## src/rtl/uart_tx_mmio.sv

```systemverilog
// uart_tx_mmio: memory-mapped 8N1 UART transmitter on the data-memory store path.
// Stores to TXDATA are queued in a FIFO and serialised on txd. STATUS is a registered
// read word that software polls before writing.
// Build option: define UART_TX_PARITY_EN for even parity (8E1, 11-bit frame).
//
//   state    | meaning
//   S_IDLE   | line high, pop the next byte when the FIFO holds one
//   S_START  | start bit (low) for CLK_DIV cycles
//   S_DATA   | eight data bits, LSB first
//   S_PARITY | even parity bit (parity build only)
//   S_STOP   | stop bit (high) for CLK_DIV cycles
module uart_tx_mmio #(
  parameter logic [31:0] BASE_ADDR  = 32'hFFFF_0000,
  parameter int          CLK_DIV    = 434,
  parameter int          FIFO_DEPTH = 16
) (
  input  logic        clk,
  input  logic        reset_n,
  input  logic [31:0] addr,
  input  logic        wren,
  input  logic [31:0] wdata,
  input  logic [3:0]  byteen,
  output logic [31:0] rdata,
  output logic        txd,
  output logic        irq
);

  localparam int          AW          = $clog2(FIFO_DEPTH);
  localparam logic [31:0] STAT_ADDR   = BASE_ADDR + 32'd4;
  localparam logic [15:0] BAUD_RELOAD = 16'(CLK_DIV - 1);
  localparam logic [AW:0] FULL_CNT    = (AW + 1)'(FIFO_DEPTH);

  typedef enum logic [2:0] {
    S_IDLE   = 3'd0,
    S_START  = 3'd1,
    S_DATA   = 3'd2,
`ifdef UART_TX_PARITY_EN
    S_PARITY = 3'd3,
`endif
    S_STOP   = 3'd4
  } state_t;

  state_t      r_state;
  logic [7:0]  r_mem [FIFO_DEPTH];
  logic [AW-1:0] r_wptr, r_rptr;
  logic [AW:0] r_count;
  logic        r_ovf;
  logic [7:0]  r_shift;
  logic [2:0]  r_bitidx;
  logic [15:0] r_baud;
  logic        r_txd;
  logic        r_irq;
  logic [31:0] r_rdata;

  state_t      w_state_nxt;
  logic [7:0]  w_shift_nxt;
  logic [2:0]  w_bitidx_nxt;
  logic [15:0] w_baud_nxt;
  logic        w_txd_nxt;
  logic        w_pop;
  logic        w_sel_data, w_sel_stat, w_wr_data, w_push;
  logic        w_full, w_empty, w_busy, w_bit_end;
  logic        w_ovf_set, w_ovf_clr;
  logic [31:0] w_status;
  logic        w_unused_ok;

  // Address decode ignores the byte offset; only lane 0 qualifies a register write.
  assign w_sel_data = (addr[31:2] == BASE_ADDR[31:2]);
  assign w_sel_stat = (addr[31:2] == STAT_ADDR[31:2]);
  assign w_wr_data  = w_sel_data & wren & byteen[0];
  assign w_full     = (r_count == FULL_CNT);
  assign w_empty    = (r_count == '0);
  assign w_push     = w_wr_data & ~w_full;
  assign w_ovf_set  = w_wr_data & w_full;
  assign w_ovf_clr  = w_sel_stat & wren & byteen[0] & wdata[3];
  assign w_busy     = (r_state != S_IDLE);
  assign w_bit_end  = (r_baud == 16'd0);
  assign w_status   = {16'h0, 8'(r_count), 4'h0, r_ovf, w_busy, w_empty, w_full};
  assign w_unused_ok = ^{addr[1:0], wdata[31:8], wdata[7:4], wdata[2:0], byteen[3:1]};

  assign rdata = r_rdata;
  assign txd   = r_txd;
  assign irq   = r_irq;

  // Transmit FSM state register.
  always_ff @(posedge clk or negedge reset_n) begin
    if (!reset_n) r_state <= S_IDLE;
    else          r_state <= w_state_nxt;
  end

  // Next-state, shifter, baud and line-level decisions. The shifter rotates rather than
  // discards, so after the last data bit it still holds all eight bits for parity.
  always_comb begin
    w_state_nxt  = r_state;
    w_shift_nxt  = r_shift;
    w_bitidx_nxt = r_bitidx;
    w_baud_nxt   = w_bit_end ? BAUD_RELOAD : r_baud - 16'd1;
    w_txd_nxt    = r_txd;
    w_pop        = 1'b0;
    case (r_state)
      S_IDLE: begin
        w_txd_nxt = 1'b1;
        if (!w_empty) begin
          w_pop       = 1'b1;
          w_shift_nxt = r_mem[r_rptr];
          w_baud_nxt  = BAUD_RELOAD;
          w_state_nxt = S_START;
          w_txd_nxt   = 1'b0;
        end
      end
      S_START: if (w_bit_end) begin
        w_state_nxt  = S_DATA;
        w_bitidx_nxt = 3'd0;
        w_txd_nxt    = r_shift[0];
      end
      S_DATA: if (w_bit_end) begin
        if (r_bitidx == 3'd7) begin
`ifdef UART_TX_PARITY_EN
          w_state_nxt = S_PARITY;
          w_txd_nxt   = ^r_shift;
`else
          w_state_nxt = S_STOP;
          w_txd_nxt   = 1'b1;
`endif
        end else begin
          w_shift_nxt  = {r_shift[0], r_shift[7:1]};
          w_bitidx_nxt = r_bitidx + 3'd1;
          w_txd_nxt    = r_shift[1];
        end
      end
`ifdef UART_TX_PARITY_EN
      S_PARITY: if (w_bit_end) begin
        w_state_nxt = S_STOP;
        w_txd_nxt   = 1'b1;
      end
`endif
      S_STOP: if (w_bit_end) begin
        w_state_nxt = S_IDLE;
        w_txd_nxt   = 1'b1;
      end
      default: begin
        w_state_nxt = S_IDLE;
        w_txd_nxt   = 1'b1;
      end
    endcase
  end

  // FIFO storage; contents need no reset because the count gates every read.
  always_ff @(posedge clk) begin
    if (w_push) r_mem[r_wptr] <= wdata[7:0];
  end

  // Datapath, FIFO pointers, sticky overflow and registered outputs.
  always_ff @(posedge clk or negedge reset_n) begin
    if (!reset_n) begin
      r_wptr   <= '0;
      r_rptr   <= '0;
      r_count  <= '0;
      r_ovf    <= 1'b0;
      r_shift  <= 8'h00;
      r_bitidx <= 3'd0;
      r_baud   <= 16'd0;
      r_txd    <= 1'b1;
      r_irq    <= 1'b1;
      r_rdata  <= 32'h0;
    end else begin
      if (w_push) r_wptr <= r_wptr + 1'b1;
      if (w_pop)  r_rptr <= r_rptr + 1'b1;
      case ({w_push, w_pop})
        2'b10:   r_count <= r_count + 1'b1;
        2'b01:   r_count <= r_count - 1'b1;
        default: r_count <= r_count;
      endcase
      if (w_ovf_set)      r_ovf <= 1'b1;
      else if (w_ovf_clr) r_ovf <= 1'b0;
      r_shift  <= w_shift_nxt;
      r_bitidx <= w_bitidx_nxt;
      r_baud   <= w_baud_nxt;
      r_txd    <= w_txd_nxt;
      r_irq    <= w_empty & (r_state == S_IDLE);
      r_rdata  <= w_sel_stat ? w_status : 32'h0;
    end
  end

endmodule

```

## config.mk

```make
export PLATFORM = asap7
export DESIGN_NAME = uart_tx_mmio
export DESIGN_NICKNAME = d
export VERILOG_FILES = /design/src/rtl/uart_tx_mmio.sv
export SDC_FILE = /design/constraint.sdc
export NUM_CORES = 1
export LEC_CHECK = 0
export BUFFER_PORTS_ARGS = -buffer_cell BUFx2_ASAP7_75t_R
export CORE_MARGIN = 1
export CORE_UTILIZATION = 55
export CORNER = WC
export CTS_CLUSTER_DIAMETER = 25
export CTS_CLUSTER_SIZE = 16
export DETAILED_ROUTE_END_ITERATION = 10
export GPL_TIMING_DRIVEN = 0
export PLACE_DENSITY_LB_ADDON = 0.08
export SLEW_MARGIN = 20
export SYNTH_ARGS = -nofsm -noshare
export SYNTH_HDL_FRONTEND = slang
export SYNTH_SLANG_ARGS = --single-unit
```

## constraint.sdc

```tcl
# times in ps, capacitances in fF
create_clock -name clk -period 1260 [get_ports clk]
set_input_delay 126 -clock clk [delete_from_list [all_inputs] [get_ports clk]]
set_output_delay 126 -clock clk [all_outputs]
set_load 1 [all_outputs]
```

==> results of run 1 <==
logic make-up after synthesis:
group           synth area share, %
compound gates                 20.6
xor+xnor                       2.43
fa+ha+maj                     0.309
buf+inv                        7.70
flops                          44.0
other cells                  0.0662
simple gates                   24.9
area by class of cell:
| type | instances | area, um^2 | share of cell area, % |
|---|---|---|---|
| multi-input cells | 638 | 63.8 | 42.4 |
| flip-flops and latches | 183 | 58.2 | 38.7 |
| plain buffers | 88 | 7.42 | 4.93 |
| repair buffers | 54 | 4.39 | 2.92 |
| clock inverters | 14 | 3.63 | 2.41 |
| clock buffers | 18 | 3.57 | 2.37 |
| tie cells | 78 | 3.41 | 2.27 |
| well taps | 114 | 3.32 | 2.21 |
| inverters | 63 | 2.76 | 1.83 |
metrics by stage:
| step | setup slack, ps | total power [mW] | hold WS (ps) | instances |
|---|---|---|---|---|
| floorplan | 613 | 0.130 | 80.0 | 1050 |
| global placement | 566 | 0.134 | 83.9 | 1215 |
| detailed placement | 560 | 0.134 | 85.1 | 1217 |
| CTS | 559 | 0.248 | 17.6 | 1250 |
| global route | 535 | 0.252 | 14.3 | 1250 |
| finish | 559 | 0.247 | 18.5 | 1250 |
flip-flops by register name (all words and copies together), names as in the netlist, 4 cells and up:
register,count
r_baud,16
r_count,5
r_mem,128
r_rptr,4
r_shift,8
r_wptr,4
rdata,9
final timing paths:
check / to / slack, ps / depth (start not counted)
max in group asynchronous: r_wptr[2]$_DFFE_PN0P_ / 1109 / 4
max: r_count[3]$_DFFE_PN0P_ / 559 / 12
max reg2reg: r_count[3]$_DFFE_PN0P_ / 559 / 12
min: r_baud[2]$_DFF_PN0_ / 18 / 2
min in group clk: rdata[1]$_DFF_PN0_ / 34 / 2
min reg2reg: txd$_DFFE_PN1P_ / 84 / 1
power breakdown:
part / switching, mW / internal [mW] / total (mW) / leakage (nW)
sequential: 0.000000000238 / 0.120 / 0.120 / 546
clock: 0.0622 / 0.0551 / 0.117 / 113
combinational: 0.00513 / 0.00299 / 0.00951 / 1390
total: 0.0673 / 0.178 / 0.247 / 2050
repair_timing:
action,in CTS,in global routing
endpoints found under the setup margin,0,0
hold buffers,1,0
hold endpoints to repair,14,0
placed cells by master, fill, tap and decap left out, types with 14 or more instances in the layout:
| cell | synthesis | final |
|---|---|---|
| AO21x1 | 173 | 173 |
| DFFHQNx1 | 128 | 128 |
| BUFx2 | 71 | 122 |
| NOR2x1 | 116 | 116 |
| AND2x2 | 76 | 76 |
| INVx1 | 63 | 63 |
| DFFASRHQNx1 | 55 | 55 |
| TIEHIx1 | 1 | 55 |
| NAND2x1 | 51 | 51 |
| OA21x2 | 37 | 37 |
| AND3x1 | 32 | 32 |
| TIELOx1 | 1 | 23 |
| OR3x1 | 21 | 21 |
| XNOR2x2 | 18 | 18 |
| BUFx10 | 0 | 17 |
| OA22x2 | 15 | 15 |
| OA211x2 | 15 | 15 |
| OAI22x1 | 14 | 14 |
worst register-to-register path, stage delays in order (launching register included):
cell and delay (ps):
DFFASRHQNx1 115, AND4x1 79, NAND2x1 28, AND2x2 42
BUFx2 52, BUFx2 63, AND2x2 53, FAx1 51
INVx1 34, FAx1 49, AND3x1 50, AO21x1 26
XNOR2x2 34
layer usage:
| layer | wire length (um) | part of all wire, % |
|---|---|---|
| M7 | 0 | 0 |
| M6 | 0 | 0 |
| M5 | 38 | 1.5 |
| M4 | 260 | 10 |
| M3 | 1220 | 47 |
| M2 | 1090 | 42 |
==> metrics.yaml, run 1 <==
detailed_routing:
  vias: 8845
  wl_um: 2610
  vias_per_cell: 7.08
  first_pass_iters: 3
  drtIter0Drc: 122
  ant_nets: 0
  detail_route.wl_per_cell_um: 2.09
  drc_errors: 0
cells_and_area:
  final_core_util_pct: 63.3
  num-fill-cells: 1273
  antenna_cells: 0
  drive_gt1_share_pct: 31.1
  fin_nets: 1196
  design_area_um2: 150
  syn2layout_area_growth_pct: 13.8
sta:
  fin_crit_ps: 701
  rsz0062_at_grt: "false"
  hold_viol: 0
  max_slew_margin_pct: 58.9
  setup_viol: 0
  finClkSkew_ps: 10.8
  fmax_mhz: 1430
  slew_violations: 0
  tightest_slew_ps: 132
  fin_crit_sh_pct: 55.6
  tns_ps: 0
floorplanning:
  ios: 105
  core_area_um2: 238
  fp.dieH_um: 17.5
  fp-row-count: 57
  dieWidth_um: 17.5
  die_area_um2: 306
  initial_core_util_pct: 55.6
global_routing:
  use_m4_pct: 2.42
  grt_pass1_vias: 8012
  grt_use_total_pct: 10.5
  grt_pass1_wl_um: 4090
  grt_max_degree: 26
  grt.m2_usage_pct: 26.8
  grt_overflow: 0
  busiest_layer: "M2"
  m3_usage_pct: 20.4
cts:
  htreeDepth: 4
  clkTransAtPathRegs_ps: 29
  clock_latency_ps: 128
  cts.sinks: 183
  clock-root-buffer: "BUFx4"
  cts_setup_buffers: 0
  clockBufferDepth: 2
  cts_made_buffers: 17
  cts_tree: "done"
  cts_resized: 0
logic_synthesis:
  netlist_top_cells_count: "173 x AO21x1, 128 x DFFHQNx1, 116 x NOR2x1, 76 x AND2x2, 71 x BUFx2"
  synthCells: 974
  synth_ff_type: "DFFHQNx1"
  yosys_warnings: 1
  async_flop_share_pct: 30.1
  synth_area_leader_cell: "DFFHQNx1"
  avgSynthCellArea_um2: 0.136
  synthTopCellsByArea: "DFFHQNx1 28%, DFFASRHQNx1 16%, AO21x1 11%"
  synth_top_area_share_pct: 28.2
  synth_area_um2: 132
  ys_ff_latch: 183
  yosysSeqAreaShare_pct: 44.0
  synth.most_common_cell: "AO21x1"
  synth_cell_types: 39
setup_path:
  critical_path_required_ps: 1362
  worstPathMaxFanout: 10
  critical_path.slowest_cell: "DFFASRHQNx1"
  cpLargestDelayFamily: "simple AND/OR/NAND/NOR gates"
  startpoint_type: "flip-flop"
  crit_type: "reg -> reg"
  end_kind: "flip-flop"
  cp_num_buf_inv: 3
  reg2reg_from: "r_count[3]$_DFFE_PN0P_"
  max_stage_delay_ps: 115
  cp-startpoint: "r_count[3]$_DFFE_PN0P_"
  worstPathArrival_ps: 802
  path_cells: "AND4x1, NAND2x1, AND2x2, BUFx2, BUFx2, AND2x2, FAx1, INVx1, FAx1, AND3x1, AO21x1, XNOR2x2"
pwr:
  peakVddDrop_uv: 1160
  power.density_nw_per_um2: 1640
  leakage_nw: 2050
outcome:
  status: "finished clean"
placed_design:
  dp_hpwl_um: 1910
  dpl_cell_area_um2: 143
  portBuffers: 51
  gp_congestion: 0.591
min_path:
  hp-class: "in -> async"
job:
  drv_cap: 0
Note: power is estimated with default switching activity, not from simulation.
==> inputs of run 2 (changes only) <==
clock period = 660 ps   (was 1260 ps; I/O delays follow)
==> run 2 against run 1 <==
Effect of this change: sequential cell count stayed put; first-iteration DRC count is 35% higher; global-route usage is 0.13 points higher; worst hold slack worse by 7.7 ps; largest cell class unchanged.
==> metrics.yaml, run 2 (same netlist as run 1, synthesis figures left out) <==
floorplanning:
  core_area_um2: 238  # unchanged
  fp-row-count: 57  # unchanged
  die_area_um2: 306  # unchanged
  fp.dieH_um: 17.5  # unchanged
  dieWidth_um: 17.5  # unchanged
  ios: 105  # unchanged
  initial_core_util_pct: 55.6  # unchanged
cts:
  clock-root-buffer: "BUFx4"
  clock_latency_ps: 128  # about the same
  cts.sinks: 183  # unchanged
  clkTransAtPathRegs_ps: 32  # +3 ps
  clockBufferDepth: 2  # unchanged
  cts_tree: "done"
  cts_made_buffers: 17  # unchanged
  htreeDepth: 4  # unchanged
setup_path:
  critical_path_required_ps: 754  # -608 ps
  reg2reg_from: "r_state[0]$_DFFE_PN0P_"
  cp-startpoint: "r_state[0]$_DFFE_PN0P_"
  rrSetupSlack_ps: 26  # -534 ps
  worstPathMaxFanout: 10  # unchanged
  worstPathArrival_ps: 728  # -74 ps
  r2r_end: "r_count[3]$_DFFE_PN0P_"
  crit_type: "reg -> reg"
  end_kind: "flip-flop"
  r2r_cells: 11  # -1
  crit_path_end: "r_count[3]$_DFFE_PN0P_"
  startpoint_type: "flip-flop"
cells_and_area:
  largest_register_ffs: 128  # unchanged
  drive_gt1_share_pct: 32.3  # +1.2 points
  final_common_cell: "AO21x1"
  syn2layout_area_growth_pct: 14.9
  regMostFlops: "r_mem"
  final_cell_mix: "173 x AO21x1, 137 x BUFx2, 128 x DFFHQNx1"
  finalNonFillerCells: 1268  # +1.4%
  fin_nets: 1214  # +1.5%
  antenna_cells: 0  # unchanged
pwr:
  power_frac_clock_pct: 47.5  # about the same
  power_mw: 0.471  # +90%
  p_int_mw: 0.341  # +91%
  switchingPower_mw: 0.129  # +91%
  leakage_nw: 2070  # +1.3%
  combinationalPowerShare_pct: 3.8  # about the same
  power.density_nw_per_um2: 3100  # +89%
  seq_power_share_pct: 48.7  # about the same
  swShare_pct: 27.3  # +0.060 points
  peakVddDrop_uv: 2220  # +91%
sta:
  hold_slack_ps: 10.8  # -7.73 ps
  max_slew_margin_pct: 58.6  # -0.30 points
  finClkSkew_ps: 11.1  # +0.299 ps
  tightest_slew_ps: 133  # +0.957 ps
  rsz0062_at_grt: "false"
  fin_crit_ps: 634  # -66.3 ps
  setup_viol: 0  # unchanged
  worst_slack_ps: 25.8  # -534 ps
  fmax_mhz: 1580  # +10%
  fin_crit_sh_pct: 96.1  # +40 points
  tns_ps: 0  # unchanged
  slew_violations: 0  # unchanged
  hold_viol: 0  # unchanged
placed_design:
  dp_cells: 1217  # unchanged
  portBuffers: 51  # unchanged
  place_ws_ps: -40.1  # -600 ps
  dp_hpwl_um: 1910  # unchanged
  gp_congestion: 0.591  # unchanged
min_path:
  hp-class: "in -> reg"
detailed_routing:
  drc_errors: 0  # unchanged
  vias: 8993  # +1.7%
  m2_length_um: 1100  # +0.92%
  detail_route.wl_per_cell_um: 2.08  # -0.36%
  highest_layer: "M5"
  ant_nets: 0  # unchanged
  wl_m4_um: 260  # unchanged
  wl_um: 2640  # +1.1%
  vias_per_cell: 7.09  # +0.23%
  wl_m3_um: 1240  # +1.6%
  drtIter0Drc: 165  # +35%
  first_pass_iters: 3  # unchanged
job:
  drv_cap: 0  # unchanged
global_routing:
  grt_pass1_vias: 8092  # +1.0%
  grt_max_degree: 26  # unchanged
  grt_overflow: 0  # unchanged
  grt_pass1_wl_um: 4140  # +1.1%
  grt_use_total_pct: 10.6  # +0.13 points
outcome:
  status: "finished clean"
==> run 2: cell count changes in the layout (fill, tap and decap cells not counted) <==
| cell | before | now |
|---|---|---|
| BUFx2 | 122 | 137 |
| BUFx3 | 11 | 13 |
| AND3x1 | 32 | 31 |
| AND3x2 | 0 | 1 |
| AND4x1 | 9 | 8 |
| AND4x2 | 1 | 2 |
| BUFx4f | 0 | 1 |
==> run 2: final cells by class <==
type                            instances  area (um^2)
Fill cell                            1278         85.8
Tap cell                              114         3.32
Sequential cell                       183         58.2
Tie cell                               78         3.41
Inverter                               63         2.76
Clock inverter                         14         3.63
Buffer                                 88         7.49
Multi-Input combinational cell        638         63.8
Timing Repair Buffer                   72         5.70
Clock buffer                           18         3.57
==> run 2: through the flow <==
step | instance area, um^2 | util, %
2_1_floorplan | 136 | -
3_3_place_gp | 143 | 60.0
3_5_place_dp | 143 | 60.2
4_1_cts | 152 | 63.8
5_1_grt | 152 | 63.9
6_report | 152 | 63.9
==> run 2: worst min-delay path by stage <==
stage | from | end | cells past startpoint
after floorplan | reset_n | irq$_DFF_PN1_ | 0
after global placement | txd$_DFFE_PN1P_ | txd$_DFFE_PN1P_ | 1
after detailed placement | reset_n | r_baud[3]$_DFF_PN0_ | 1
after CTS | addr[2] | rdata[3]$_DFF_PN0_ | 3
after global routing | wdata[4] | r_mem[4][4]$_DFFE_PP_ | 3
final | wdata[4] | r_mem[5][4]$_DFFE_PP_ | 3
==> run 2: worst max-delay path, stage by stage (launching register included) <==
cell	delay (ps)
DFFASRHQNx1	126
AND3x2	59
AND2x2	41
BUFx3	45
BUFx4f	46
AND2x2	45
FAx1	41
INVx1	33
FAx1	53
AND3x1	50
AO21x1	26
XNOR2x2	34
==> run 2: routing by layer <==
metal  vias up  GRT usage, %
M7           -             0
M5           0          1.65
M6           0             0
M4          42          2.35
M1        3511             -
M3         495          20.7
M2        4945          27.2
==> run 2: what timing repair did <==
action	in CTS	in global routing
setup buffers	3	1
hold buffers	14	1
gates cloned	0	0
resized for setup	4	2
pin swaps	0	2
endpoints found under the setup margin	2	2
endpoints found under the hold margin	81	5
==> run 2: power by group through the flow <==
stage,clock network (mW),logic (mW),registers (mW)
final,0.224,0.0180,0.230
after global routing,0.232,0.0191,0.229
after CTS,0.225,0.0178,0.230
after detailed placement,0,0.0167,0.238
after global placement,0,0.0157,0.238
after floorplan,0,0.00863,0.238
==> inputs of run 3 (changes only) <==
CORE_UTILIZATION = 30   (was 55)
==> run 3 against run 2 <==
Effect of this change: worst setup slack better by 7.3 ps; critical path depth is 2 higher; combinational power is 5% higher; via count is 0.14% higher; global-route usage is 3.1 points lower; maximum frequency is 1.2% higher; cell area is 0.62% higher; critical path type unchanged; critical endpoint unchanged.
==> metrics.yaml, run 3 (same netlist as run 1, synthesis figures left out) <==
cts:
  clockBufferDepth: 2  # unchanged
  cts_tree: "done"
  cts_made_buffers: 17  # unchanged
  clock-root-buffer: "BUFx4"
  clock_latency_ps: 136  # +8 ps
  clkTransAtPathRegs_ps: 27  # -5 ps
  htreeDepth: 4  # unchanged
  cts.sinks: 183  # unchanged
cells_and_area:
  final_common_cell: "AO21x1"
  final_cell_mix: "173 x AO21x1, 146 x BUFx2, 128 x DFFHQNx1"
  fin_nets: 1224  # +0.82%
  regMostFlops: "r_mem"
  syn2layout_area_growth_pct: 15.6
  largest_register_ffs: 128  # unchanged
  finalNonFillerCells: 1317  # +3.9%
  antenna_cells: 0  # unchanged
  num-fill-cells: 2112  # +65%
  design_area_um2: 153  # +0.62%
  final_core_util_pct: 35.1  # -29 points
  multi_input_area_um2: 63.8  # unchanged
  drive_gt1_share_pct: 32.8  # +0.52 points
  regArea_um2: 58.2  # unchanged
floorplanning:
  fp-row-count: 77  # +35%
  fp.dieH_um: 23.0  # +31%
  die_area_um2: 529  # +73%
  initial_core_util_pct: 30.4  # -25 points
  ios: 105  # unchanged
  core_area_um2: 436  # +83%
  dieWidth_um: 23.0  # +31%
sta:
  tightest_slew_ps: 135  # +2.13 ps
  max_slew_margin_pct: 57.9  # -0.66 points
  tns_ps: 0  # unchanged
  hold_slack_ps: 14.8  # +4.02 ps
  setup_viol: 0  # unchanged
  finClkSkew_ps: 8.99  # -2.15 ps
  fmax_mhz: 1590  # +1.2%
  fin_crit_sh_pct: 95.0  # -1.1 points
  hold_viol: 0  # unchanged
  fin_crit_ps: 627  # -7.27 ps
  slew_violations: 0  # unchanged
detailed_routing:
  first_pass_iters: 3  # unchanged
  detail_route.wl_per_cell_um: 2.45  # +18%
  vias_per_cell: 6.84  # -3.6%
  wl_um: 3230  # +22%
  drc_errors: 0  # unchanged
  ant_nets: 0  # unchanged
  drtIter0Drc: 165  # unchanged
  vias: 9006  # +0.14%
job:
  drv_cap: 0  # unchanged
pwr:
  leakage_nw: 2110  # +1.6%
  power.density_nw_per_um2: 3250  # +4.6%
  peakVddDrop_uv: 1510  # -32%
setup_path:
  startpoint_type: "flip-flop"
  worstPathMaxFanout: 9  # -1
  worstPathArrival_ps: 736  # +8 ps
  end_kind: "flip-flop"
  critical_path_required_ps: 769  # +15 ps
  crit_type: "reg -> reg"
outcome:
  status: "finished clean"
placed_design:
  gp_congestion: 0.563  # -4.6%
  dp_hpwl_um: 2340  # +22%
  dp_cells: 1257  # +3.3%
  portBuffers: 51  # unchanged
  dpl_cell_area_um2: 144  # +0.77%
global_routing:
  busiest_layer: "M2"
  m3_usage_pct: 14.2  # -6.6 points
  grt_overflow: 0  # unchanged
  grt_pass1_vias: 8166  # +0.91%
  use_m4_pct: 2.12  # -0.23 points
  grt_use_total_pct: 7.53  # -3.1 points
  grt_max_degree: 23  # -12%
  grt_pass1_wl_um: 4770  # +15%
  grt.m2_usage_pct: 18.5  # -8.6 points
min_path:
  hp-class: "in -> reg"
-- run 3: changes by cell type in the layout (fill, tap and decap cells not counted) --
cell          previous run  this run
BUFx12f                  4         5
BUFx16f                  1         0
BUFx2                  137       146
BUFx24                   0         4
BUFx4f                   1         3
BUFx6f                   4         6
CKINVDCx10               3         0
CKINVDCx6p67             1         0
CKINVDCx8                5         0
INVx11                   1         0
INVx3                    0         3
INVx4                    0         1
INVx5                    2         0
-- run 3: routing by layer --
layer,share of wire (%),routed length (um)
M7,0,0
M5,2.4,76
M2,46,1490
M6,0,0
M4,4.4,142
M3,47,1520
-- run 3: final cells by class --
class / instances / share of cell area, %
clock inverters: 6 / 0.353
clock buffers: 25 / 3.71
repair buffers: 82 / 4.22
plain buffers: 88 / 4.92
well taps: 154 / 2.94
tie cells: 78 / 2.23
flip-flops and latches: 183 / 38.1
multi-input cells: 638 / 41.8
inverters: 63 / 1.80
-- run 3: worst paths after layout --
check                                  startpoint                     end  slack (ps)  cells past startpoint
setup / recovery           r_count[2]$_DFFE_PN0P_  r_count[3]$_DFFE_PN0P_          33                     13
hold / removal                           wdata[3]   r_mem[9][3]$_DFFE_PP_          15                      3
setup reg to reg           r_count[2]$_DFFE_PN0P_  r_count[3]$_DFFE_PN0P_          33                     13
hold reg to reg                   txd$_DFFE_PN1P_         txd$_DFFE_PN1P_          83                      1
max in group asynchronous                 reset_n         txd$_DFFE_PN1P_         533                      7
min in group asynchronous                 reset_n     r_baud[2]$_DFF_PN0_          37                      6
-- run 3: per-stage QoR --
step                worst slack [ps]  power [mW]
finish                          33.0       0.496
global route                   -1.02       0.512
floorplan                       23.9       0.246
CTS                            0.166       0.501
global placement               -47.3       0.254
detailed placement             -47.1       0.255
-- run 3: critical path: stages (launching register included) --
cell,delay (ps)
DFFASRHQNx1,107
AND4x2,45
BUFx6f,28
NAND2x1,27
NAND2x1,20
OR4x1,57
BUFx6f,35
AND2x2,40
FAx1,41
INVx1,33
FAx1,53
AND3x1,50
AO21x1,27
XNOR2x2,34
-- run 3: where the power goes --
group	internal (mW)	switching (mW)	total [mW]	leakage, nW
combinational	0.00685	0.0106	0.0189	1430
sequential	0.229	0.000000000439	0.230	546
clock	0.147	0.101	0.247	128
total	0.383	0.111	0.496	2110
-- run 3: repair_timing --
action	4_1_cts	5_1_grt
endpoints found under the setup margin	2	2
setup buffers	1	6
pin swaps	0	3
resized for setup	4	3
hold endpoints to repair	88	7
hold buffers	20	2
